The PDK used here is ASAP7 with modified .lib files: the timing, capacitance and power values were changed, while the .lef, .gds and wire RC files are unchanged. All results below are for the modified .lib, and differ from what the original PDK gives.

`src/rtl/tc_pkg.sv`:
```
// tc_pkg: shared definitions for the tc_multi timer/counter peripheral.
//   - channel mode encodings (one-shot, auto-reload, square-wave)
//   - CTRL register bit positions
//   - per-channel register offsets and the STATUS address helper
// Optional build macro seen by users of this package: TC_PRESCALE_EN.
package tc_pkg;

    typedef enum logic [1:0] {
        MODE_ONESHOT = 2'b00,
        MODE_RELOAD  = 2'b01,
        MODE_SQUARE  = 2'b10,
        MODE_RSVD    = 2'b11
    } tc_mode_e;

    // CTRL register layout
    localparam int CTRL_EN_BIT   = 0;
    localparam int CTRL_MODE_LSB = 1;
    localparam int CTRL_IM_BIT   = 3;
    localparam int CTRL_PS_LSB   = 4;

    // Word offsets inside a channel's 4-word window
    localparam int OFF_CTRL   = 0;
    localparam int OFF_PRESET = 1;
    localparam int OFF_COUNT  = 2;

    // STATUS sits right after the last channel window
    function automatic int status_addr(input int n_ch);
        return 4 * n_ch;
    endfunction

endpackage

```
`src/rtl/tc_channel.sv`:
```
// tc_channel: one down-counter channel of tc_multi.
// Holds EN, MODE, COUNT, WAVE and (with TC_PRESCALE_EN) PS and the 8-bit
// prescaler; emits a one-cycle event pulse that the top latches into STATUS.
// Ports:
//   i_clk, i_rst      clock, synchronous active-high reset
//   i_ctrl_we         CTRL register of this channel written this cycle
//   i_ctrl_dat        low byte of the bus write data
//   i_preset          PRESET register (held in the top)
//   o_en, o_mode, o_ps  CTRL fields for read-back
//   o_count, o_wave   counter value and square-wave level
//   o_event           combinational event pulse, valid at the coming edge
module tc_channel
    import tc_pkg::*;
#(
    parameter int CNT_W = 32
)
(
    input  logic             i_clk,
    input  logic             i_rst,
    input  logic             i_ctrl_we,
    input  logic [7:0]       i_ctrl_dat,
    input  logic [CNT_W-1:0] i_preset,
    output logic             o_en,
    output logic [1:0]       o_mode,
    output logic [3:0]       o_ps,
    output logic [CNT_W-1:0] o_count,
    output logic             o_wave,
    output logic             o_event
);

    logic             r_en;
    tc_mode_e         r_mode;
    logic [CNT_W-1:0] r_count;
    logic             r_wave;

    logic             w_en_eff;
    tc_mode_e         w_mode_eff;
    logic             w_start;
    logic             w_tick;
    logic             w_at_end;
    logic [CNT_W-1:0] w_half;
    logic [CNT_W-1:0] w_count_next;
    logic             w_en_next;
    logic             w_wave_next;
    logic             w_event;

    // A CTRL write in this cycle governs this cycle's update.
    assign w_en_eff   = i_ctrl_we ? i_ctrl_dat[CTRL_EN_BIT] : r_en;
    assign w_mode_eff = i_ctrl_we ? tc_mode_e'(i_ctrl_dat[CTRL_MODE_LSB +: 2]) : r_mode;
    assign w_start    = i_ctrl_we & i_ctrl_dat[CTRL_EN_BIT] & ~r_en;
    assign w_half     = ((i_preset >> 1) == '0) ? CNT_W'(1) : (i_preset >> 1);
    assign w_at_end   = (r_count <= CNT_W'(1));

`ifdef TC_PRESCALE_EN
    logic [3:0] r_ps;
    logic [7:0] r_psc;
    logic [3:0] w_ps_eff;
    logic [7:0] w_mask;
    logic       w_unused_ctrl;

    assign w_ps_eff = i_ctrl_we ? i_ctrl_dat[CTRL_PS_LSB +: 4] : r_ps;
    // PS >= 8 saturates to all eight prescaler bits
    assign w_mask   = (w_ps_eff >= 4'd8) ? 8'hFF : 8'((9'd1 << w_ps_eff) - 9'd1);
    assign w_tick   = w_en_eff & ((r_psc & w_mask) == w_mask);
    assign o_ps     = r_ps;
    assign w_unused_ctrl = i_ctrl_dat[CTRL_IM_BIT];

    always_ff @(posedge i_clk) begin
        if (i_rst) begin
            r_ps  <= 4'd0;
            r_psc <= 8'd0;
        end else begin
            if (i_ctrl_we) begin
                r_ps <= w_ps_eff;
            end
            if (w_start || !w_en_eff) begin
                r_psc <= 8'd0;
            end else begin
                r_psc <= r_psc + 8'd1;
            end
        end
    end
`else
    logic w_unused_ctrl;

    assign w_tick = w_en_eff;
    assign o_ps   = 4'd0;
    assign w_unused_ctrl = ^i_ctrl_dat[7:3];
`endif

    always_comb begin
        w_count_next = r_count;
        w_en_next    = w_en_eff;
        w_wave_next  = r_wave;
        w_event      = 1'b0;
        if (w_start) begin
            // start load wins over any tick in the same cycle
            w_count_next = (w_mode_eff == MODE_SQUARE) ? w_half : i_preset;
            w_wave_next  = 1'b0;
        end else if (w_tick) begin
            case (w_mode_eff)
                MODE_ONESHOT: begin
                    if (w_at_end) begin
                        w_count_next = '0;
                        w_en_next    = 1'b0;
                        w_event      = 1'b1;
                    end else begin
                        w_count_next = r_count - CNT_W'(1);
                    end
                end
                MODE_RELOAD: begin
                    if (w_at_end) begin
                        w_count_next = i_preset;
                        w_event      = 1'b1;
                    end else begin
                        w_count_next = r_count - CNT_W'(1);
                    end
                end
                MODE_SQUARE: begin
                    if (w_at_end) begin
                        w_count_next = w_half;
                        w_wave_next  = ~r_wave;
                        w_event      = ~r_wave;  // only the rising toggle
                    end else begin
                        w_count_next = r_count - CNT_W'(1);
                    end
                end
                default: ;
            endcase
        end
    end

    always_ff @(posedge i_clk) begin
        if (i_rst) begin
            r_en    <= 1'b0;
            r_mode  <= MODE_ONESHOT;
            r_count <= '0;
            r_wave  <= 1'b0;
        end else begin
            r_en    <= w_en_next;
            r_count <= w_count_next;
            r_wave  <= w_wave_next;
            if (i_ctrl_we) begin
                r_mode <= w_mode_eff;
            end
        end
    end

    assign o_en    = r_en;
    assign o_mode  = r_mode;
    assign o_count = r_count;
    assign o_wave  = r_wave;
    assign o_event = w_event;

endmodule

```
`src/rtl/tc_multi.sv`:
```
// tc_multi: N_CH-channel memory-mapped timer/counter.
// Address decode, read mux, PRESET/IM registers, sticky W1C STATUS and IRQ.
// Build macro: TC_PRESCALE_EN enables the per-channel 8-bit prescaler.
// Ports:
//   i_clk, i_rst   clock, synchronous active-high reset
//   i_add          word address
//   i_stb, i_we    bus strobe and write enable (write when both high)
//   i_dat          write data
//   o_dat          read data, combinational from i_add
//   o_irq          per-channel interrupt = STATUS & IM
//   o_wave         per-channel square-wave level
module tc_multi
    import tc_pkg::*;
#(
    parameter int N_CH   = 3,
    parameter int CNT_W  = 32,
    parameter int ADDR_W = 4
)
(
    input  logic              i_clk,
    input  logic              i_rst,
    input  logic [ADDR_W-1:0] i_add,
    input  logic              i_stb,
    input  logic              i_we,
    input  logic [31:0]       i_dat,
    output logic [31:0]       o_dat,
    output logic [N_CH-1:0]   o_irq,
    output logic [N_CH-1:0]   o_wave
);

    localparam logic [ADDR_W-1:0] STATUS_ADDR = ADDR_W'(status_addr(N_CH));

    logic                        w_wr;
    logic [N_CH-1:0]             r_status;
    logic [N_CH-1:0]             w_im;
    logic [N_CH-1:0]             w_en;
    logic [N_CH-1:0]             w_event;
    logic [N_CH-1:0][1:0]        w_mode;
    logic [N_CH-1:0][3:0]        w_ps;
    logic [N_CH-1:0][CNT_W-1:0]  w_count;
    logic [N_CH-1:0][CNT_W-1:0]  w_preset;
    logic [N_CH-1:0]             w_status_clr;
    logic                        w_unused_dat;

    assign w_wr         = i_stb & i_we;
    assign w_unused_dat = ^i_dat;

    generate
        for (genvar gi = 0; gi < N_CH; gi++) begin : g_ch
            logic             r_im;
            logic [CNT_W-1:0] r_preset;
            logic             w_ctrl_we;

            assign w_ctrl_we = w_wr & (i_add == ADDR_W'(4 * gi + OFF_CTRL));

            always_ff @(posedge i_clk) begin
                if (i_rst) begin
                    r_im     <= 1'b0;
                    r_preset <= '0;
                end else begin
                    if (w_ctrl_we) begin
                        r_im <= i_dat[CTRL_IM_BIT];
                    end
                    if (w_wr && (i_add == ADDR_W'(4 * gi + OFF_PRESET))) begin
                        r_preset <= i_dat[CNT_W-1:0];
                    end
                end
            end

            assign w_im[gi]     = r_im;
            assign w_preset[gi] = r_preset;

            tc_channel #(
                .CNT_W (CNT_W)
            ) u_ch (
                .i_clk      (i_clk),
                .i_rst      (i_rst),
                .i_ctrl_we  (w_ctrl_we),
                .i_ctrl_dat (i_dat[7:0]),
                .i_preset   (r_preset),
                .o_en       (w_en[gi]),
                .o_mode     (w_mode[gi]),
                .o_ps       (w_ps[gi]),
                .o_count    (w_count[gi]),
                .o_wave     (o_wave[gi]),
                .o_event    (w_event[gi])
            );
        end
    endgenerate

    always_comb begin
        o_dat = '0;
        for (int c = 0; c < N_CH; c++) begin
            if (i_add == ADDR_W'(4 * c + OFF_CTRL)) begin
                o_dat = {24'd0, w_ps[c], w_im[c], w_mode[c], w_en[c]};
            end else if (i_add == ADDR_W'(4 * c + OFF_PRESET)) begin
                o_dat = 32'(w_preset[c]);
            end else if (i_add == ADDR_W'(4 * c + OFF_COUNT)) begin
                o_dat = 32'(w_count[c]);
            end
        end
        if (i_add == STATUS_ADDR) begin
            o_dat = 32'(r_status);
        end
    end

    assign w_status_clr = (w_wr && (i_add == STATUS_ADDR)) ? i_dat[N_CH-1:0] : '0;

    // Event set is OR-ed after the clear so a same-cycle event survives W1C.
    always_ff @(posedge i_clk) begin
        if (i_rst) begin
            r_status <= '0;
        end else begin
            r_status <= (r_status & ~w_status_clr) | w_event;
        end
    end

    assign o_irq = r_status & w_im;

endmodule

```
`config.mk`:
```
export PLATFORM = asap7
export DESIGN_NAME = tc_multi
export DESIGN_NICKNAME = d
export VERILOG_FILES = /design/src/rtl/tc_pkg.sv /design/src/rtl/tc_channel.sv /design/src/rtl/tc_multi.sv
export SDC_FILE = /design/constraint.sdc
export NUM_CORES = 1
export LEC_CHECK = 0
export CORE_ASPECT_RATIO = 0.5
export CORE_MARGIN = 1.2
export CORE_UTILIZATION = 30
export CORNER = TC
export CTS_BUF_LIST = BUFx4_ASAP7_75t_R BUFx8_ASAP7_75t_R BUFx16f_ASAP7_75t_R
export CTS_CLUSTER_SIZE = 25
export DETAILED_ROUTE_END_ITERATION = 8
export DONT_BUFFER_PORTS = 1
export GPL_TIMING_DRIVEN = 0
export PLACE_DENSITY = 0.53
export SLEW_MARGIN = 20
export SYNTH_ARGS = -nofsm -noshare
export SYNTH_HDL_FRONTEND = slang
export SYNTH_SLANG_ARGS = --single-unit
export TC_NLDM_LIB_FILES = /design/modified/asap7sc7p5t_AO_RVT_TT_nldm_211120.lib /design/modified/asap7sc7p5t_INVBUF_RVT_TT_nldm_220122.lib /design/modified/asap7sc7p5t_OA_RVT_TT_nldm_211120.lib /design/modified/asap7sc7p5t_SIMPLE_RVT_TT_nldm_211120.lib /design/modified/asap7sc7p5t_SEQ_RVT_TT_nldm_220123.lib
export TNS_END_PERCENT = 20
```
`constraint.sdc`:
```
# times in ps, capacitances in fF
create_clock -name i_clk -period 480 [get_ports i_clk]
set_input_delay 0 -clock i_clk [delete_from_list [all_inputs] [get_ports i_clk]]
set_output_delay 0 -clock i_clk [all_outputs]
set_load 0.5 [all_outputs]
```
`asap7_excerpts/config.mk`:
```
# Some lines of asap7/config.mk
# The design's config.mk overrides what is set with ?=.
export DONT_USE_CELLS          = *x1p*_ASAP7* *xp*_ASAP7*
export DONT_USE_CELLS          += SDF* ICG*
export MIN_ROUTING_LAYER       ?= M2
export MIN_CLK_ROUTING_LAYER   ?= M4
export MAX_ROUTING_LAYER       ?= M7
```
`asap7_excerpts/tech.lef`:
```
# Some lines of asap7/lef/asap7_tech_1x_201209.lef
LAYER M2
  TYPE ROUTING ;
  DIRECTION HORIZONTAL ;
  WIDTH 0.018 ;
  PITCH 0.045 0.036 ;
END M2
LAYER M3
  TYPE ROUTING ;
  DIRECTION VERTICAL ;
  PITCH 0.036 ;
  WIDTH 0.018 ;
END M3
LAYER M4
  TYPE ROUTING ;
  DIRECTION HORIZONTAL ;
  PITCH 0.048 ;
  WIDTH 0.024 ;
END M4
LAYER M5
  TYPE ROUTING ;
  DIRECTION VERTICAL ;
  PITCH 0.048 ;
  WIDTH 0.024 ;
END M5
LAYER M6
  TYPE ROUTING ;
  DIRECTION HORIZONTAL ;
  PITCH 0.064 ;
  WIDTH 0.032 ;
END M6
LAYER M7
  TYPE ROUTING ;
  DIRECTION VERTICAL ;
  PITCH 0.064 ;
  WIDTH 0.032 ;
  TYPE ROUTING ;
  DIRECTION VERTICAL ;
END M7
# Some lines of asap7/lef/asap7sc7p5t_28_R_1x_220121a.lef
SITE asap7sc7p5t
  CLASS CORE ;
  SIZE 0.054 BY 0.270 ;
END asap7sc7p5t
```
`asap7_excerpts/setRC.tcl`:
```
# Some lines of asap7/setRC.tcl
# Resistance in kohm and capacitance in fF, per um of wire. Final timing uses extracted values instead.
set_layer_rc -layer M2 -resistance 4.62311E-02 -capacitance 1.84542E-01
set_layer_rc -layer M3 -resistance 3.63251E-02 -capacitance 1.53955E-01
set_layer_rc -layer M4 -resistance 2.03083E-02 -capacitance 1.89434E-01
set_layer_rc -layer M5 -resistance 1.93005E-02 -capacitance 1.71593E-01
set_layer_rc -layer M6 -resistance 1.18619E-02 -capacitance 1.76146E-01
set_layer_rc -layer M7 -resistance 1.25311E-02 -capacitance 1.47030E-01
set_wire_rc -signal -resistance 3.23151E-02 -capacitance 1.73323E-01
set_wire_rc -clock -resistance 5.13971E-02 -capacitance 1.44549E-01
```
`asap7_excerpts/modified/cells.lib`:
```
/* modified .lib (not the original values) */
/* An excerpt, not the whole library; the values are the modified ones that the flow read. It holds,
   for a selection of cell families, the type with the most total area after synthesis (run 1). It
   also covers part of the worst setup path after synthesis (run 1). Some of that path's arcs have
   their delay table, with only the index points near the path's slews and loads. The other tables
   are samples, cut to their first index points. Units and nominal conditions, the same in each
   file, are given once. Other cells, attributes and tables are omitted. */
/* /design/modified/asap7sc7p5t_AO_RVT_TT_nldm_211120.lib (modified) */
library (asap7sc7p5t_AO_RVT_TT_nldm_211120) {
  delay_model : table_lookup;
  capacitive_load_unit (1,ff);
  leakage_power_unit : "1pW";
  time_unit : "1ps";
  voltage_unit : "1V";
  nom_voltage : 0.7;
  lu_table_template (delay_template_7x7_x1) {
    variable_1 : input_net_transition;
    variable_2 : total_output_net_capacitance;
  }
  cell (AO21x1_ASAP7_75t_R) {
    area : 0.08748;
    leakage_power () {
      value : 110.413;
    }
    pin (Y) {
      direction : output;
      function : "(A1 * A2) + (B)";
    }
    pin (A1) {
      direction : input;
      capacitance : 0.567145;
      rise_capacitance : 0.567145;
      fall_capacitance : 0.558429;
    }
    pin (A2) {
      direction : input;
      capacitance : 0.58142;
      rise_capacitance : 0.58142;
      fall_capacitance : 0.581002;
    }
    pin (B) {
      direction : input;
      capacitance : 0.582152;
      rise_capacitance : 0.5758;
      fall_capacitance : 0.582152;
    }
  }
  cell (AO31x2_ASAP7_75t_R) {
    area : 0.23328;
    pin (Y) {
      direction : output;
      function : "(A1 * A2 * A3) + (B)";
      timing () {
        related_pin : "A2";
        timing_sense : positive_unate;
        timing_type : combinational;
        cell_rise (delay_template_7x7_x1) {
          index_1 ("20, 40, 80");
          index_2 ("2.88, 5.76");
          values ( \
            "47.9432, 58.7709", \
            "54.8403, 65.805", \
            "64.8365, 75.8758" \
          );
        }
      }
    }
    pin (A1) {
      direction : input;
      capacitance : 1.12971;
      rise_capacitance : 1.11739;
      fall_capacitance : 1.12971;
    }
    pin (A2) {
      direction : input;
      capacitance : 1.05156;
      rise_capacitance : 1.05156;
      fall_capacitance : 1.04957;
    }
    pin (A3) {
      direction : input;
      capacitance : 1.04106;
      rise_capacitance : 1.04106;
      fall_capacitance : 1.03817;
    }
    pin (B) {
      direction : input;
      capacitance : 0.930011;
      rise_capacitance : 0.930011;
      fall_capacitance : 0.928757;
    }
  }
}
/* /design/modified/asap7sc7p5t_INVBUF_RVT_TT_nldm_220122.lib (modified) */
library (asap7sc7p5t_INVBUF_RVT_TT_nldm_211120) {
  lu_table_template (delay_template_7x7_x1) {
    variable_1 : input_net_transition;
    variable_2 : total_output_net_capacitance;
  }
  power_lut_template (power_template_7x7_x1) {
    variable_1 : input_transition_time;
    variable_2 : total_output_net_capacitance;
  }
  cell (BUFx2_ASAP7_75t_R) {
    area : 0.0729;
    leakage_power () {
      value : 109.141;
    }
    pin (Y) {
      direction : output;
      function : "A";
      timing () {
        related_pin : "A";
        timing_sense : positive_unate;
        timing_type : combinational;
        cell_rise (delay_template_7x7_x1) {
          index_1 ("10, 20, 40");
          index_2 ("1.44, 2.88, 5.76, 11.52");
          values ( \
            "32.0056, 37.5574, 47.9637, 67.4114", \
            "37.531, 43.1204, 53.2943, 72.7374", \
            "46.6932, 52.4576, 62.7377, 82.264" \
          );
        }
      }
      internal_power () {
        related_pin : "A";
        rise_power (power_template_7x7_x1) {
          index_1 ("5, 10");
          index_2 ("1.44, 2.88, 5.76");
          values ( \
            "0.184221, 0.19303, 0.200986", \
            "0.180357, 0.188435, 0.197444" \
          );
        }
      }
    }
    pin (A) {
      direction : input;
      capacitance : 0.443452;
      rise_capacitance : 0.443452;
      fall_capacitance : 0.443411;
    }
  }
  cell (INVx1_ASAP7_75t_R) {
    area : 0.04374;
    leakage_power () {
      value : 21.4867;
    }
    pin (Y) {
      direction : output;
      function : "!A";
      timing () {
        related_pin : "A";
        timing_sense : negative_unate;
        timing_type : combinational;
        cell_rise (delay_template_7x7_x1) {
          index_1 ("5, 10");
          index_2 ("0.72, 1.44, 2.88");
          values ( \
            "11.7422, 16.7301, 26.4783", \
            "14.7889, 19.747, 29.4319" \
          );
        }
      }
    }
    pin (A) {
      direction : input;
      capacitance : 0.712917;
      rise_capacitance : 0.712917;
      fall_capacitance : 0.712594;
    }
  }
}
/* /design/modified/asap7sc7p5t_OA_RVT_TT_nldm_211120.lib (modified) */
library (asap7sc7p5t_OA_RVT_TT_nldm_211120) {
  lu_table_template (delay_template_7x7_x1) {
    variable_1 : input_net_transition;
    variable_2 : total_output_net_capacitance;
  }
  power_lut_template (power_template_7x7_x1) {
    variable_1 : input_transition_time;
    variable_2 : total_output_net_capacitance;
  }
  cell (OA211x2_ASAP7_75t_R) {
    area : 0.11664;
    leakage_power () {
      value : 104.574;
    }
    pin (Y) {
      direction : output;
      function : "(A1 * B * C) + (A2 * B * C)";
      timing () {
        related_pin : "A1";
        timing_sense : positive_unate;
        timing_type : combinational;
        cell_rise (delay_template_7x7_x1) {
          index_1 ("5, 10, 20");
          index_2 ("1.44, 2.88, 5.76");
          values ( \
            "25.0072, 28.987, 35.6316", \
            "26.3466, 30.3314, 36.9682", \
            "29.2887, 33.2591, 39.8763" \
          );
        }
      }
      internal_power () {
        related_pin : "C";
        when : "(!A1 * A2 * B)";
        rise_power (power_template_7x7_x1) {
          index_1 ("5, 10, 20");
          index_2 ("1.44, 2.88, 5.76");
          values ( \
            "0.167855, 0.173368, 0.180413", \
            "0.166097, 0.171735, 0.179263", \
            "0.164845, 0.17005, 0.177126" \
          );
        }
      }
    }
    pin (A1) {
      direction : input;
      capacitance : 0.409997;
      rise_capacitance : 0.405823;
      fall_capacitance : 0.409997;
    }
    pin (A2) {
      direction : input;
      capacitance : 0.434203;
      rise_capacitance : 0.433987;
      fall_capacitance : 0.434203;
    }
    pin (B) {
      direction : input;
      capacitance : 0.330802;
      rise_capacitance : 0.330802;
      fall_capacitance : 0.325541;
    }
    pin (C) {
      direction : input;
      capacitance : 0.339741;
      rise_capacitance : 0.339741;
      fall_capacitance : 0.332519;
    }
  }
}
/* /design/modified/asap7sc7p5t_SIMPLE_RVT_TT_nldm_211120.lib (modified) */
library (asap7sc7p5t_SIMPLE_RVT_TT_nldm_211120) {
  lu_table_template (delay_template_7x7_x1) {
    variable_1 : input_net_transition;
    variable_2 : total_output_net_capacitance;
  }
  cell (AND3x1_ASAP7_75t_R) {
    area : 0.08748;
    leakage_power () {
      value : 56.4256;
    }
    pin (Y) {
      direction : output;
      function : "(A * B * C)";
    }
    pin (A) {
      direction : input;
      capacitance : 0.589755;
      rise_capacitance : 0.589102;
      fall_capacitance : 0.589755;
    }
    pin (B) {
      direction : input;
      capacitance : 0.553015;
      rise_capacitance : 0.553015;
      fall_capacitance : 0.541101;
    }
    pin (C) {
      direction : input;
      capacitance : 0.55229;
      rise_capacitance : 0.55229;
      fall_capacitance : 0.539277;
    }
  }
  cell (AND4x1_ASAP7_75t_R) {
    area : 0.10206;
    pin (Y) {
      direction : output;
      function : "(A * B * C * D)";
      timing () {
        related_pin : "A";
        timing_sense : positive_unate;
        timing_type : combinational;
        cell_rise (delay_template_7x7_x1) {
          index_1 ("40, 80, 160");
          index_2 ("0.72, 1.44");
          values ( \
            "39.2335, 43.8911", \
            "47.2193, 51.9009", \
            "59.0752, 63.8338" \
          );
        }
      }
    }
    pin (A) {
      direction : input;
      capacitance : 0.59462;
      rise_capacitance : 0.593463;
      fall_capacitance : 0.59462;
    }
    pin (B) {
      direction : input;
      capacitance : 0.552521;
      rise_capacitance : 0.552521;
      fall_capacitance : 0.541169;
    }
    pin (C) {
      direction : input;
      capacitance : 0.549304;
      rise_capacitance : 0.549304;
      fall_capacitance : 0.53609;
    }
    pin (D) {
      direction : input;
      capacitance : 0.567779;
      rise_capacitance : 0.567779;
      fall_capacitance : 0.554802;
    }
  }
  cell (NAND2x1_ASAP7_75t_R) {
    area : 0.08748;
    leakage_power () {
      value : 47.4425;
    }
    pin (Y) {
      direction : output;
      function : "(!A) + (!B)";
      timing () {
        related_pin : "B";
        timing_sense : negative_unate;
        timing_type : combinational;
        cell_fall (delay_template_7x7_x1) {
          index_1 ("40, 80, 160");
          index_2 ("0.72, 1.44, 2.88, 5.76");
          values ( \
            "12.7747, 16.7302, 22.9354, 32.4272", \
            "15.8213, 21.174, 29.7202, 42.6206", \
            "19.0775, 26.3544, 38.0805, 55.7449" \
          );
        }
      }
    }
    pin (A) {
      direction : input;
      capacitance : 1.23773;
      rise_capacitance : 1.23773;
      fall_capacitance : 1.19246;
    }
    pin (B) {
      direction : input;
      capacitance : 1.23791;
      rise_capacitance : 1.23605;
      fall_capacitance : 1.23791;
    }
  }
  cell (NOR2x1_ASAP7_75t_R) {
    area : 0.08748;
    leakage_power () {
      value : 50.8789;
    }
    pin (Y) {
      direction : output;
      function : "(!A * !B)";
      timing () {
        related_pin : "B";
        timing_sense : negative_unate;
        timing_type : combinational;
        cell_rise (delay_template_7x7_x1) {
          index_1 ("10, 20, 40");
          index_2 ("0.72, 1.44");
          values ( \
            "12.3361, 16.1663", \
            "15.5929, 20.098", \
            "19.908, 25.9257" \
          );
        }
      }
    }
    pin (A) {
      direction : input;
      capacitance : 1.07146;
      rise_capacitance : 1.03121;
      fall_capacitance : 1.07146;
    }
    pin (B) {
      direction : input;
      capacitance : 1.08838;
      rise_capacitance : 1.08838;
      fall_capacitance : 1.08574;
    }
  }
  cell (OR3x1_ASAP7_75t_R) {
    area : 0.08748;
    leakage_power () {
      value : 57.2962;
    }
    pin (Y) {
      direction : output;
      function : "(A) + (B) + (C)";
      timing () {
        related_pin : "A";
        timing_sense : positive_unate;
        timing_type : combinational;
        cell_rise (delay_template_7x7_x1) {
          index_1 ("5, 10");
          index_2 ("0.72, 1.44, 2.88");
          values ( \
            "21.0214, 25.8567, 35.0455", \
            "23.669, 28.4951, 37.6985" \
          );
        }
      }
    }
    pin (A) {
      direction : input;
      capacitance : 0.485037;
      rise_capacitance : 0.485037;
      fall_capacitance : 0.483318;
    }
    pin (B) {
      direction : input;
      capacitance : 0.453511;
      rise_capacitance : 0.444229;
      fall_capacitance : 0.453511;
    }
    pin (C) {
      direction : input;
      capacitance : 0.453745;
      rise_capacitance : 0.443598;
      fall_capacitance : 0.453745;
    }
  }
  cell (XNOR2x2_ASAP7_75t_R) {
    area : 0.16038;
    leakage_power () {
      value : 144.288;
    }
    pin (Y) {
      direction : output;
      function : "(A * B) + (!A * !B)";
      timing () {
        related_pin : "A";
        timing_sense : positive_unate;
        timing_type : combinational;
        when : "B";
        cell_rise (delay_template_7x7_x1) {
          index_1 ("5, 10");
          index_2 ("1.44, 2.88");
          values ( \
            "23.6847, 27.6819", \
            "24.9335, 28.9302" \
          );
        }
      }
    }
    pin (A) {
      direction : input;
      capacitance : 1.15746;
      rise_capacitance : 1.15239;
      fall_capacitance : 1.15746;
    }
    pin (B) {
      direction : input;
      capacitance : 1.11901;
      rise_capacitance : 1.11901;
      fall_capacitance : 0.994566;
    }
  }
}
/* /design/modified/asap7sc7p5t_SEQ_RVT_TT_nldm_220123.lib (modified) */
library (asap7sc7p5t_SEQ_RVT_TT_nldm_220123) {
  lu_table_template (delay_template_7x7) {
    variable_1 : input_net_transition;
    variable_2 : total_output_net_capacitance;
  }
  power_lut_template (passive_power_template_7x1) {
    variable_1 : input_transition_time;
  }
  cell (DFFHQNx1_ASAP7_75t_R) {
    area : 0.2916;
    leakage_power () {
      value : 211.358;
    }
    pin (QN) {
      direction : output;
      function : "IQN";
      timing () {
        related_pin : "CLK";
        timing_sense : non_unate;
        timing_type : rising_edge;
        cell_rise (delay_template_7x7) {
          index_1 ("5, 10");
          index_2 ("0.72, 1.44");
          values ( \
            "67.5153, 74.5322", \
            "70.0003, 77.0252" \
          );
        }
      }
    }
    pin (CLK) {
      direction : input;
      capacitance : 0.389284;
      rise_capacitance : 0.389063;
      fall_capacitance : 0.389284;
      internal_power () {
        when : "(!D * !QN)";
        fall_power (passive_power_template_7x1) {
          index_1 ("5, 10, 20");
          values ( \
            "0.797633, 0.792863, 0.784663" \
          );
        }
      }
    }
    pin (D) {
      direction : input;
      capacitance : 0.458234;
      rise_capacitance : 0.458234;
      fall_capacitance : 0.455679;
    }
    ff (IQN,IQNN) {
      clocked_on : "CLK";
      next_state : "!D";
    }
  }
}
```
(results with the modified .lib)
Word-level counts from Yosys, hierarchy flattened. Cells that the tools add are included.

Memory bits (read-only): 0. Word-level logic and storage cells: 157. Memories: 0. Latch bits: 0. Memory bits (writable): 0. Register bits: 210.

Equal/unequal tests: 15. Shifts and indexed selects: 0. $lt $le $gt $ge: 3. Add/subtract/negate cells: 3. Mux-type cells: 68. Reduce and logical (&&, ||, !) cells: 29. Div/mod/pow operators: 0. Bitwise gates (word level): 20. Multipliers: 0.

Operators by type and width (number): $mux W32 (28); $pmux W32 S3 (3); $le A32 B1 Y1 const B (3); $logic_not A32 Y1 (3); $sub A32 B1 Y32 const B (3); $mux W31 (3); $mux W1 (27); $eq A4 B4 Y1 const B (4); $eq A4 B3 Y1 const B (3); $reduce_bool A4 Y1 (3); $reduce_or A2 Y1 (6); $and A1 B1 Y1 (10); $reduce_and A3 Y1 (3); $and A3 B3 Y3 (2); $eq A2 B1 Y1 const B (3); $eq A2 B2 Y1 const B (3); $logic_not A2 Y1 (3); $mux W2 (3); $not A1 Y1 (6); $pmux W1 S2 (3); $reduce_and A2 Y1 (3); $reduce_bool A2 Y1 (3); $eq A4 B1 Y1 const B (1); $eq A4 B2 Y1 const B (1); 5 further kinds (8).

Logic depth before layout (Yosys ltp). Gate-level depths: netlist (run 1).

Depth after elaboration: 11. Mapped depth: 13. Mapped depth without buffers: 7.

By module. From an unflattened synthesis (run 1), not the netlist that was laid out.

Cell total of the unflattened synthesis: 2227. Area, all modules: 257.643 µm².

By module, submodules not included: tc_multi (instances 1, area an instance 97.015 µm², sequential area each 29.743 µm², cells an instance 816); tc_channel at g_ch[0].u_ch (instances 1, area an instance 56.775 µm², sequential area each 10.498 µm², cells an instance 503); tc_channel at g_ch[1].u_ch (instances 1, area an instance 55.171 µm², sequential area each 10.498 µm², cells an instance 492); tc_channel at g_ch[2].u_ch (instances 1, area an instance 48.683 µm², sequential area each 10.498 µm², cells an instance 416).

Worst setup path after synthesis (run 1). Ideal clock, no wire load.

Path type: flip-flop to flip-flop. From: reg g_ch[0].u_ch.r_count[12]. To: reg g_ch[0].u_ch.r_count[0]. Stages on the path, launching flop included: 11. Arrival: 513.3 ps. Clock period less this slack: 543.7 ps. Required time: 449.7 ps. Setup slack: -63.7 ps. Path through: DFFHQNx1 -> BUFx2 -> AND4x1 -> BUFx2 -> AND4x1 -> AO31x2 -> NAND2x1 -> BUFx2 -> AO21x1 -> AO32x1 -> NOR2x1.

Longest elaborated chain between the ends: 5.

Ends and longest elaborated chain: from (decl) (RTL line tc_channel.sv:33) `logic [CNT_W-1:0] r_count;`; from (signal assigned) (RTL line tc_channel.sv:141) `r_count <= w_count_next;`; $le A32 B1 Y1 (*) (RTL line tc_channel.sv:52) `assign w_at_end = (r_count <= CNT_W'(1));`; $mux W32 (on tied branches) (RTL line tc_channel.sv:120, tc_channel.sv:103, tc_channel.sv:112); $pmux W32 S3 (*) (RTL line tc_channel.sv:101) `case (w_mode_eff)`; $mux W32 (*) (RTL line tc_channel.sv:100) `end else if (w_tick) begin`; $mux W32 (*) (RTL line tc_channel.sv:96) `if (w_start) begin`.

Every way passes the cells marked *; elsewhere a longest branch is shown, timed or not. The select of a mux whose other input is x is not followed. A chain may end at the register's enable or synchronous reset.

Worst setup path after layout (run 1).
From: reg g_ch[2].u_ch.r_count[25]. To: reg g_ch[2].u_ch.r_count[4].

Longest elaborated chain between the ends: 5.

Ends and longest elaborated chain (RTL line): from (decl) (tc_channel.sv:33); from (signal assigned) (tc_channel.sv:141); $le A32 B1 Y1 (*) (tc_channel.sv:52); $mux W32 (on tied branches) (tc_channel.sv:120, tc_channel.sv:103, tc_channel.sv:112); $pmux W32 S3 (*) (tc_channel.sv:101); $mux W32 (*) (tc_channel.sv:100); $mux W32 (*) (tc_channel.sv:96).

Marks and branches as above.

Cells and area after synthesis (run 1), for the excerpt's cell types.
Cells by type: DFFHQNx1 (number 210, area of all instances 61.236 µm²); BUFx2 (number 327, area of all instances 23.838 µm²); OA211x2 (number 182, area of all instances 21.228 µm²); NAND2x1 (number 173, area of all instances 15.134 µm²); AO21x1 (number 91, area of all instances 7.961 µm²); OR3x1 (number 91, area of all instances 7.961 µm²); AND3x1 (number 83, area of all instances 7.261 µm²); AND4x1 (number 64, area of all instances 6.532 µm²); XNOR2x2 (number 36, area of all instances 5.774 µm²); NOR2x1 (number 24, area of all instances 2.100 µm²); INVx1 (number 43, area of all instances 1.881 µm²); AO31x2 (number 2, area of all instances 0.467 µm²); types not in the excerpt (31) (number 572, area of all instances 73.556 µm²); all cells (number 1898, area of all instances 234.928 µm²).

Worst setup path after synthesis (run 1), arc by arc. Ideal clock, no wire load.

Path type: flip-flop to flip-flop. Clock arrival at the launching flip-flop: 0.0 ps.

Arcs: DFFHQNx1 (arc CLK->QN, edges rise->rise, input slew 0.0 ps, fanout 1, output load 0.44 fF, arc delay 62.3 ps); BUFx2 (arc A->Y, edges rise->rise, input slew 22.0 ps, fanout 7, output load 6.19 fF, arc delay 55.7 ps); AND4x1 (arc A->Y, edges rise->rise, input slew 52.2 ps, fanout 1, output load 0.44 fF, arc delay 39.9 ps); BUFx2 (arc A->Y, edges rise->rise, input slew 14.5 ps, fanout 8, output load 5.74 fF, arc delay 50.3 ps); AND4x1 (arc C->Y, edges rise->rise, input slew 48.8 ps, fanout 4, output load 3.39 fF, arc delay 55.4 ps); AO31x2 (arc A2->Y, edges rise->rise, input slew 41.9 ps, fanout 6, output load 3.80 fF, arc delay 58.8 ps); NAND2x1 (arc B->Y, edges rise->fall, input slew 40.6 ps, fanout 6, output load 2.62 fF, arc delay 21.9 ps); BUFx2 (arc A->Y, edges fall->fall, input slew 26.2 ps, fanout 10, output load 4.70 fF, arc delay 54.4 ps); AO21x1 (arc B->Y, edges fall->fall, input slew 34.6 ps, fanout 1, output load 0.42 fF, arc delay 45.0 ps); AO32x1 (arc A2->Y, edges fall->fall, input slew 14.5 ps, fanout 1, output load 1.09 fF, arc delay 54.7 ps); NOR2x1 (arc B->Y, edges fall->rise, input slew 24.7 ps, fanout 1, output load 0.46 fF, arc delay 14.8 ps).

Arrival: 513.3 ps. Required time: 449.7 ps. Setup slack: -63.7 ps.

(results with the modified .lib)
==> impl_summary.log, run 1 <==
[metrics] final net count: 2,272
[metrics] share of power burned in registers: 0.407
[metrics] unrepaired setup endpoints after global routing: true
[metrics] per-cell via count in the routed design: 8.97
[metrics] number of H-tree levels: 1
[metrics] TritonCTS clock tree: built
[metrics] number of detailed-route iterations in the first pass: 4
[metrics] category of the critical setup timing path: register to register
[metrics] ratio of cells with drive above 1 in the final layout: 0.537
[metrics] GRT Residual Overflow: 0
[metrics] transition time at the pin with the least slew margin: 189 ps
[metrics] Synthesized Nets: 1,938
[metrics] standard cell area after detailed placement: about 240 um^2
[metrics] final non-filler cell total: 2,422
[metrics] crit share post-route: 1.03
[metrics] detailed-placement wirelength estimate: 6730 um
[metrics] Required @ worst endpoint: approximately 600 ps
[metrics] CTS sink cnt: 210
[metrics] maximum vdd drop: 2470 uV
[metrics] antenna-violating nets left: 0
[metrics] Power Internal: 1.36 mW
[metrics] Total Routed Length: 9130 um
[metrics] total CTS buffers: 15
[metrics] # placed instances: 2,079
[metrics] height of the die: between 20 and 25 um
[metrics] pin count of the biggest net entering global routing: 22
[metrics] Finished Cell Area: 275 um^2
[metrics] clock buffer depth: 3
[metrics] area of the die: a little over 900 um^2
[metrics] post-synthesis cell type count: 43
[metrics] combined area of all synthesized cells: between 200 and 250 um^2
[metrics] via count of the routed design: 21,700
[metrics] global-route wire length before repair: 12,300 um
[metrics] via count of the first global-routing pass: 17,500
[metrics] quantity of I/O buffers inserted on ports: 0
[metrics] area of the core region: 768 um^2
[metrics] cell leakage power: 227 nW
[metrics] final setup fails: 12
[metrics] Yosys reg bits: 210
[metrics] routability-driven placement congestion ratio: 0.648
[metrics] layout overhead on the synthesized area: 17.2%
[metrics] Avg Synthesized Cell Area: 0.124 um^2
[metrics] minimum setup slack after placement: -85.2 ps
[metrics] Synth Warn #: 1
[metrics] Final Worst Setup Slack: -14.5 ps
[metrics] largest driver fanout on the critical path: 7
[metrics] count of maximum capacitance violations: 0
[metrics] Std-Cell Rows: 72
[metrics] clock tree root buffer cell: BUFx8
[metrics] max frequency: 2.02 GHz
[metrics] number of hold violations in the final report: 0
[metrics] fraction of synthesis flops using an asynchronous set or reset pin: 0
[metrics] register area share after synthesis: 0.261
[metrics] number of instances in the synthesized netlist: between 1,500 and 2,000
[metrics] power density over the cells: 6690 mW/mm^2
[metrics] average wire per standard cell: approximately 3.8 um
[metrics] starting utilization of the core area: 0.306
[metrics] worst-case clock skew: 11.5 ps
[metrics] net switching share of the total power: 0.263
[metrics] overall fraction of global-route tracks in use: 0.113
[metrics] die span in x: 42.0 um
[metrics] number of slew-limit violations in the final report: 0
[metrics] data arrival time of the critical path: 616 ps
[metrics] kind of start point of the critical path: register
[metrics] headroom to the max-slew limit: 0.410
[metrics] highest-count cells in the layout ignoring fill and taps: 484 x BUFx2, 182 x OA211x2, 177 x DFFHQNx1, 172 x NAND2x1, 148 x BUFx3
[metrics] initial detailed-routing violation count: 636
[metrics] worst hold slack after final layout: 5.09 ps
[metrics] Clock Pin Slew Worst Setup and Hold Paths: around 26 ps
[metrics] I/O pin cnt: 78
[metrics] number of remaining DRC errors: 0
[metrics] total of fill cells in the finished design: 3,696
[metrics] post-route minimum period: 495 ps
[metrics] most common library cell in the layout ignoring fill and taps: BUFx2
[metrics] PnR Total Power: 1.84 mW
[metrics] status: finished, violations left
[metrics] Switch Pwr: 0.484 mW
[metrics] type of the worst min-delay path: input pin to register
[metrics] commonest register cell after synthesis: DFFHQNx1
[metrics] Diodes inserted: 0
[metrics] failing checks: setup timing
[metrics] part of the total power dissipated in the clock network: 0.237
[metrics] source-to-sink clock delay at the later pin of the worst-skew pair: 152 ps
[metrics] part of the total power dissipated in combinational logic: 0.355
[metrics] critical path endpoint category: register
==> area by class of cell <==
| cell class | count | area, um^2 | share of cell area |
|---|---|---|---|
| clock inverter | 6 | 0.656 | 0.00238 |
| tap | 181 | 5.28 | 0.0192 |
| sequential | 210 | 61.7 | 0.224 |
| multi-input combinational | 1275 | 144 | 0.521 |
| buffer | 334 | 29.2 | 0.106 |
| timing repair buffer | 353 | 27.7 | 0.101 |
| inverter | 43 | 1.91 | 0.00694 |
| clock buffer | 20 | 5.32 | 0.0193 |
==> layer usage <==
layer / track usage / wire length (um) / up-vias
M3: 0.232 / 4340 / 1827
M5: 0.0116 / 196 / 10
M6: 0 / 5 / 0
M4: 0.0384 / 1200 / 230
M7: 0 / 0 / -
M2: 0.261 / 3390 / 12200
M1: - / - / 7479
==> power groups by stage <==
stage	clock network [mW]	logic (mW)	registers (mW)
floorplan	0	0.505	0.775
global placement	0	0.570	0.778
detailed placement	0	0.570	0.778
CTS	0.437	0.629	0.750
global route	0.455	0.668	0.750
finish	0.437	0.654	0.750
==> state kept, by name, indices dropped and copies added, names as in the netlist <==
signal / flops
g_ch.u_ch.o_mode: 6
g_ch.u_ch.o_en: 3
g_ch.u_ch.o_wave: 3
g_ch.u_ch.o_count: 96
r_status: 3
g_ch.r_preset: 96
g_ch.r_im: 3
==> cell families after synthesis <==
kind of cell    Yosys count  share of synthesized area
compound gates          638                      0.339
xor+xnor                 62                     0.0423
buf+inv                 413                      0.132
flops                   210                      0.261
simple gates            575                      0.226
==> what timing repair did <==
item                                    4_1_cts  5_1_grt
setup buffers                                52       70
resized for setup                           108       35
hold endpoints to repair                    128        1
endpoints found under the setup margin       82       61
hold buffers                                227        1
pin swaps                                    14       11
gates cloned                                  3        0
==> cell usage after synthesis, types with 22 or more instances <==
library cell	instances	area share
AND2x2	54	0.020
BUFx2	327	0.10
DFFHQNx1	210	0.26
BUFx3	22	0.0082
OAI21x1	35	0.017
OA211x2	182	0.090
AOI211x1	26	0.019
AO21x1	91	0.034
AND5x1	27	0.013
OR3x1	91	0.034
AND3x1	83	0.031
NAND2x1	173	0.064
AOI21x1	49	0.024
XNOR2x2	36	0.025
XOR2x2	26	0.018
AND4x1	64	0.028
NOR2x1	24	0.0089
INVx1	43	0.0080
OAI22x1	111	0.069
OA21x2	62	0.027
OR2x2	29	0.011
==> worst max-delay path, stage by stage, from the launching register on <==
cell and delay (ps):
DFFHQNx1 110, AND3x1 48, NAND2x1 11, OR4x1 74, BUFx6f 47, AO211x2 63, BUFx6f 53, OA211x2 33
AOI221x1 25
==> path summary, 6_finish.rpt <==
kind / start / to / slack (ps) / cells after the start
hold reg to reg: g_ch[0].u_ch.o_count[31] / g_ch[0].u_ch.o_count[31] / 113 / 2
setup / recovery: g_ch[2].u_ch.o_count[25] / g_ch[2].u_ch.o_count[4] / -15 / 8
setup reg to reg: g_ch[2].u_ch.o_count[25] / g_ch[2].u_ch.o_count[4] / -15 / 8
hold / removal: i_dat[5] / g_ch[1].r_preset[5] / 5 / 5
==> metrics by stage <==
stage	TNS (ps)	util
3_3_place_gp	-5096	0.314
4_1_cts	-136	0.351
6_report	-72.6	0.358
2_1_floorplan	-86.6	-
5_1_grt	-154	0.358
3_5_place_dp	-5153	0.314
No activity file was read; power rests on OpenSTA's default activity.
==> run 2, diff against run 1 <==
CELL_PAD_IN_SITES_DETAIL_PLACEMENT = 2   (was unset)
CELL_PAD_IN_SITES_GLOBAL_PLACEMENT = 2   (was unset)
PLACE_DENSITY = 0.7   (was 0.53)
(results with the modified .lib)
==> impl_summary.log, run 2 (same netlist as run 1, synthesis figures left out) <==
[metrics] antenna-violating nets left: 0
[metrics] TritonCTS clock tree: built
[metrics] Power Internal: about 1.3 mW
[metrics] starting utilization of the core area: 0.306
[metrics] area of the die: 931 um^2
[metrics] GR Util M3: 0.255
[metrics] headroom to the max-slew limit: 0.405
[metrics] M4 usage: 0.0411
[metrics] Final Worst Setup Slack: -24.9 ps
[metrics] power density over the cells: roughly 6600 mW/mm^2
[metrics] routability-driven placement congestion ratio: about 0.63
[metrics] worst-case clock skew: 8.14 ps
[metrics] transition time at the pin with the least slew margin: roughly 190 ps
[metrics] net switching share of the total power: 0.270
[metrics] overall fraction of global-route tracks in use: 0.127
[metrics] clock buffer depth: 3
[metrics] clock tree root buffer cell: BUFx8
[metrics] initial detailed-routing violation count: between 400 and 500
[metrics] die span in x: around 42 um
[metrics] kind of start point of the critical path: register
[metrics] number of detailed-route iterations in the first pass: 4
[metrics] most congested layer reported by global routing: M2
[metrics] hold-critical path endpoint: g_ch[2].u_ch.o_count[17]
[metrics] final net count: 2,257
[metrics] part of the total power dissipated in the clock network: 0.221
[metrics] final non-filler cell total: 2,405
[metrics] ratio of cells with drive above 1 in the final layout: 0.535
[metrics] Total Routed Length: 10,200 um
[metrics] total CTS buffers: 15
[metrics] Std-Cell Rows: 72
[metrics] cell leakage power: 226 nW
[metrics] I/O pin cnt: between 70 and 80
[metrics] critical path endpoint category: register
[metrics] largest driver fanout on the critical path: 7
[metrics] minimum setup slack after placement: -98.4 ps
[metrics] status: finished, violations left
[metrics] average wire per standard cell: 4.26 um
[metrics] global-route M2 utilization: 0.303
[metrics] Hold Crit Depth: 3
[metrics] detailed-placement wirelength estimate: 7310 um
[metrics] category of the critical setup timing path: register to register
[metrics] Diodes inserted: 0
[metrics] Switch Pwr: 0.490 mW
[metrics] pin count of the biggest net entering global routing: 21
[metrics] # placed instances: a little over 2,000
[metrics] area of the core region: ~770 um^2
[metrics] CTS sink cnt: 210
[metrics] layout overhead on the synthesized area: 16.6%
[metrics] count of maximum capacitance violations: 0
[metrics] critical register-to-register path endpoint: g_ch[2].u_ch.o_count[4]
[metrics] Clock Pin Slew Worst Setup and Hold Paths: 26 ps
[metrics] via count of the first global-routing pass: around 19,000
[metrics] startpoint of the lowest-slack register-to-register path: g_ch[2].u_ch.o_count[24]
[metrics] maximum vdd drop: 2420 uV
[metrics] source-to-sink clock delay at the later pin of the worst-skew pair: 148 ps
[metrics] final setup fails: 20
[metrics] per-cell via count in the routed design: 9.15
[metrics] post-route minimum period: 505 ps
[metrics] failing checks: setup timing
[metrics] number of H-tree levels: 1
[metrics] quantity of I/O buffers inserted on ports: 0
[metrics] GRT Residual Overflow: 0
[metrics] via count of the routed design: 22,000
[metrics] Required @ worst endpoint: about 600 ps
[metrics] most common library cell in the layout ignoring fill and taps: BUFx2
[metrics] highest-count cells in the layout ignoring fill and taps: 479 x BUFx2, 182 x OA211x2, 176 x DFFHQNx1, 171 x NAND2x1, 129 x BUFx3
[metrics] part of the total power dissipated in combinational logic: 0.367
[metrics] number of hold violations in the final report: 0
[metrics] number of remaining DRC errors: 0
[metrics] unrepaired setup endpoints after global routing: true
[metrics] number of slew-limit violations in the final report: 0
[metrics] type of the worst min-delay path: input pin to register
[metrics] max frequency: 1.98 GHz
[metrics] length in cells of the worst reg-to-reg path: 8
[metrics] crit share post-route: 1.05
[metrics] data arrival time of the critical path: 626 ps
[metrics] height of the die: 22.2 um
[metrics] global-route wire length before repair: 13,800 um
[metrics] worst hold path startpoint: i_rst
[metrics] share of power burned in registers: 0.413
[metrics] internal reg-to-reg setup slack: -25 ps
## run 2: area by class of cell
cell class | count | area (um^2)
fillers | 4511 | 495
multi-input cells | 1275 | 144
flip-flops and latches | 210 | 61.7
plain buffers | 338 | 30.1
repair buffers | 334 | 26.3
well taps | 181 | 5.28
clock buffers | 17 | 4.58
inverters | 43 | 1.91
clock inverters | 7 | 0.423
## run 2: worst max-delay path, cell delays in order, from the launching register on
cell and delay [ps]:
DFFHQNx2 116, AND3x1 49, NAND2x1 11, OR4x1 72
BUFx6f 48, AO211x2 63, BUFx6f 53, OA211x2 34
AOI221x1 26
## run 2: worst max-delay path by stage
stage	from	endpoint	slack (ps)
2_1_floorplan	g_ch[0].u_ch.o_count[12]	g_ch[0].u_ch.o_count[0]	-10
3_3_place_gp	g_ch[2].u_ch.o_count[8]	g_ch[2].u_ch.o_count[31]	-93
3_5_place_dp	g_ch[2].u_ch.o_count[8]	g_ch[2].u_ch.o_count[31]	-98
4_1_cts	g_ch[2].u_ch.o_count[1]	g_ch[2].u_ch.o_count[4]	-22
5_1_grt	g_ch[2].u_ch.o_count[1]	g_ch[2].u_ch.o_count[4]	-35
6_report	g_ch[2].u_ch.o_count[24]	g_ch[2].u_ch.o_count[4]	-25
## run 2: per-stage QoR
stage / instance area, um^2 / utilization / setup TNS [ps] / hold slack [ps] / total power, mW
finish: 274 / 0.356 / -200 / 2.58 / 1.82
global route: 274 / 0.356 / -456 / 5.27 / 1.85
CTS: 270 / 0.351 / -263 / 0.507 / 1.79
detailed placement: 242 / 0.314 / -6068 / 45.0 / 1.36
global placement: 242 / 0.314 / -5798 / 44.7 / 1.35
floorplan: 236 / - / -86.6 / 44.3 / 1.28
## run 2: power groups by stage
stage / registers (mW) / logic [mW] / clock network, mW
after floorplan: 0.775 / 0.505 / 0
after global placement: 0.779 / 0.576 / 0
after detailed placement: 0.779 / 0.577 / 0
after CTS: 0.749 / 0.638 / 0.399
after global routing: 0.750 / 0.684 / 0.417
final: 0.750 / 0.666 / 0.401
## run 2: routing by layer
metal | vias up | wire length, um | share of wire
M3 | 1498 | 4760 | 0.47
M2 | 12900 | 4040 | 0.39
M1 | 7447 | - | -
M4 | 156 | 1210 | 0.12
M5 | 4 | 213 | 0.021
M6 | 0 | 6 | 0.00059
M7 | - | 0 | 0
## run 2: timing repair
action	in CTS	in global routing
pin swaps	17	15
hold buffers	222	0
hold endpoints to repair	126	0
cloned	3	1
resized for setup	116	43
setup endpoints to repair	86	70
setup buffers	61	47
==> run 3, diff against run 2 <==
ABC_AREA = 1   (was unset)
CORE_ASPECT_RATIO = 0.6   (was 0.5)
PLACE_DENSITY = 0.69   (was 0.7)
clock period = 563 ps   (was 480 ps; I/O delays follow)
(results with the modified .lib)
==> impl_summary.log, run 3 <==
[metrics] global-route wire length before repair: about 15,000 um
[metrics] data arrival time of the critical path: 690 ps
[metrics] clock buffer depth: 3
[metrics] critical path endpoint category: register
[metrics] ratio of cells with drive above 1 in the final layout: 0.417
[metrics] share of the synthesized area in the top cell type: 0.234
[metrics] max frequency: roughly 1.8 GHz
[metrics] die span in x: 40.6 um
[metrics] largest driver fanout on the critical path: 10
[metrics] overall fraction of global-route tracks in use: 0.128
[metrics] power density over the cells: 4980 mW/mm^2
[metrics] number of remaining DRC errors: 0
[metrics] headroom to the max-slew limit: 0.495
[metrics] fraction of synthesis flops using an asynchronous set or reset pin: 0
[metrics] number of slew-limit violations in the final report: 0
[metrics] standard cell area after detailed placement: 268 um^2
[metrics] starting utilization of the core area: 0.304
[metrics] Std-Cell Rows: 84
[metrics] count of maximum capacitance violations: 0
[metrics] kind of start point of the critical path: register
[metrics] antenna-violating nets left: 0
[metrics] startpoint of the lowest-slack register-to-register path: g_ch[1].u_ch.o_count[0]
[metrics] routability-driven placement congestion ratio: roughly 0.65
[metrics] post-route minimum period: approximately 550 ps
[metrics] post-synthesis cell type count: 37
[metrics] via count of the routed design: between 20,000 and 25,000
[metrics] WL M3: ~4600 um
[metrics] net switching share of the total power: 0.292
[metrics] Hold Crit Depth: 5
[metrics] maximum vdd drop: 2280 uV
[metrics] Yosys top cell by area: DFFHQNx1
[metrics] length in cells of the worst reg-to-reg path: 11
[metrics] I/O pin cnt: 78
[metrics] most instantiated library cell after synthesis: NAND2x1
[metrics] quantity of I/O buffers inserted on ports: 0
[metrics] register area share after synthesis: 0.234
[metrics] transition time at the pin with the least slew margin: 162 ps
[metrics] Diodes inserted: 0
[metrics] initial detailed-routing violation count: 492
[metrics] highest-count cells in the layout ignoring fill and taps: 384 x BUFx2, 333 x NAND2x1, 266 x INVx1, 262 x OA21x2, 215 x OAI21x1
[metrics] clock tree root buffer cell: BUFx8
[metrics] critical register-to-register path endpoint: g_ch[1].u_ch.o_count[11]
[metrics] Clock Pin Slew Worst Setup and Hold Paths: ~29 ps
[metrics] main area contributors after synthesis: DFFHQNx1 23%, NAND2x1 11%, OA21x2 10%
[metrics] via count of the first global-routing pass: slightly above 20,000
[metrics] final net count: about 2,600
[metrics] CTS sink cnt: 210
[metrics] share of power burned in registers: 0.442
[metrics] hold-critical path endpoint: g_ch[2].u_ch.o_count[5]
[metrics] combined area of all synthesized cells: 262 um^2
[metrics] Finished Cell Area: 286 um^2
[metrics] Switch Pwr: 0.416 mW
[metrics] TritonCTS clock tree: built
[metrics] number of detailed-route iterations in the first pass: 4
[metrics] type of the worst min-delay path: input pin to register
[metrics] leading post-synthesis cells by instance count: 334 x NAND2x1, 266 x INVx1, 262 x OA21x2, 239 x BUFx2, 215 x OAI21x1
[metrics] category of the critical setup timing path: register to register
[metrics] final setup fails: 0
[metrics] internal reg-to-reg setup slack: 12 ps
[metrics] minimum setup slack after placement: -37.6 ps
[metrics] number of instances in the synthesized netlist: around 2,400
[metrics] cell leakage power: 215 nW
[metrics] total of fill cells in the finished design: 5,183
[metrics] Total Routed Length: 11,400 um
[metrics] Power Internal: 1.01 mW
[metrics] worst hold path startpoint: i_rst
[metrics] number of hold violations in the final report: 0
[metrics] source-to-sink clock delay at the later pin of the worst-skew pair: 155 ps
[metrics] detailed-placement wirelength estimate: 9310 um
[metrics] area of the die: 0.00103 mm^2
[metrics] WL M2: about 5000 um
[metrics] Avg Synthesized Cell Area: 0.111 um^2
[metrics] height of the die: about 25 um
[metrics] commonest register cell after synthesis: DFFHQNx1
[metrics] per-cell via count in the routed design: 8.70
[metrics] GRT Residual Overflow: 0
[metrics] wire length on M4: around 1600 um
[metrics] most common library cell in the layout ignoring fill and taps: BUFx2
[metrics] Final Worst Setup Slack: 12.0 ps
[metrics] Yosys reg bits: 210
[metrics] part of the total power dissipated in the clock network: 0.273
[metrics] Synth Warn #: 1
[metrics] layout overhead on the synthesized area: 9.14%
[metrics] total CTS buffers: 15
[metrics] Required @ worst endpoint: 702 ps
[metrics] average wire per standard cell: 4.16 um
[metrics] area of the core region: about 860 um^2
[metrics] status: finished, final reports clean
[metrics] pin count of the biggest net entering global routing: 22
[metrics] crit share post-route: 0.979
[metrics] Synthesized Nets: 2,396
[metrics] part of the total power dissipated in combinational logic: 0.285
[metrics] number of H-tree levels: 1
[metrics] worst-case clock skew: 13.8 ps
[run 3: cell families after synthesis]
| kind of cell | count (synthesis) | synth area share |
|---|---|---|
| and+or+nand+nor | 797 | 0.283 |
| AOI/OAI and AO/OA | 772 | 0.337 |
| buffers and inverters | 543 | 0.126 |
| DFF | 210 | 0.234 |
| xor gates and xnor gates | 34 | 0.0208 |
[run 3: area by class of cell]
type | count | area, um^2 | area share
Tap cell | 211 | 6.15 | 0.0215
Clock inverter | 6 | 0.408 | 0.00143
Timing Repair Buffer | 152 | 11.2 | 0.0390
Sequential cell | 210 | 61.2 | 0.214
Inverter | 274 | 12.2 | 0.0426
Buffer | 269 | 21.0 | 0.0733
Clock buffer | 20 | 5.54 | 0.0194
Multi-Input combinational cell | 1603 | 168 | 0.589
[run 3: per-stage QoR]
step / TNS [ps] / total power, mW / util / instances / hold WS [ps]
after floorplan: 0 / 0.963 / - / 2356 / 44.3
after global placement: -144 / 1.03 / 0.311 / 2567 / 45.1
after detailed placement: -279 / 1.04 / 0.311 / 2567 / 45.2
after CTS: 0 / 1.42 / 0.330 / 2739 / 1.97
after global routing: -2.24 / 1.45 / 0.331 / 2745 / 5.78
final: 0 / 1.42 / 0.331 / 2745 / 7.99
[run 3: per-layer routing]
metal / GRT usage / vias to the layer above / share of wire
M7: 0 / - / 0
M6: 0 / 0 / 0.0012
M5: 0.0133 / 8 / 0.018
M4: 0.0664 / 163 / 0.14
M3: 0.218 / 1791 / 0.40
M2: 0.331 / 13800 / 0.44
M1: - / 8126 / -
[run 3: how the worst max path moves through the flow]
stage                                          end  cells after the start  slack [ps]                     start
after detailed placement  g_ch[2].u_ch.o_count[18]                     10         -38  g_ch[2].u_ch.o_count[16]
after CTS                 g_ch[2].u_ch.o_count[18]                     11           7   g_ch[2].u_ch.o_count[2]
after global routing      g_ch[1].u_ch.o_count[11]                     11          -2   g_ch[1].u_ch.o_count[0]
after global placement    g_ch[2].u_ch.o_count[18]                     10         -32  g_ch[2].u_ch.o_count[16]
final                     g_ch[1].u_ch.o_count[11]                     11          12   g_ch[1].u_ch.o_count[0]
after floorplan           g_ch[2].u_ch.o_count[18]                     10          57  g_ch[2].u_ch.o_count[16]
[run 3: critical path, stage by stage, from the launching register on]
cell,delay (ps)
DFFHQNx1,75
BUFx2,57
NAND2x1,38
NOR2x2,44
NAND2x1,51
NOR2x2,55
OAI21x1,42
BUFx3,79
OAI21x1,27
OAI21x1,12
OAI21x1,13
AOI21x1,25
[run 3: repair_timing]
| item | 4_1_cts | 5_1_grt |
|---|---|---|
| endpoints found under the setup margin | 30 | 35 |
| pin swaps | 0 | 2 |
| hold endpoints to repair | 146 | 0 |
| hold buffers | 146 | 0 |
| setup buffers | 0 | 6 |
| gates resized for setup | 9 | 7 |
[run 3: power by group through the flow]
stage	clock network, mW	logic (mW)	registers, mW
after floorplan	0	0.309	0.655
after global placement	0	0.375	0.656
after detailed placement	0	0.379	0.656
after CTS	0.389	0.397	0.629
after global routing	0.402	0.419	0.629
final	0.389	0.406	0.629
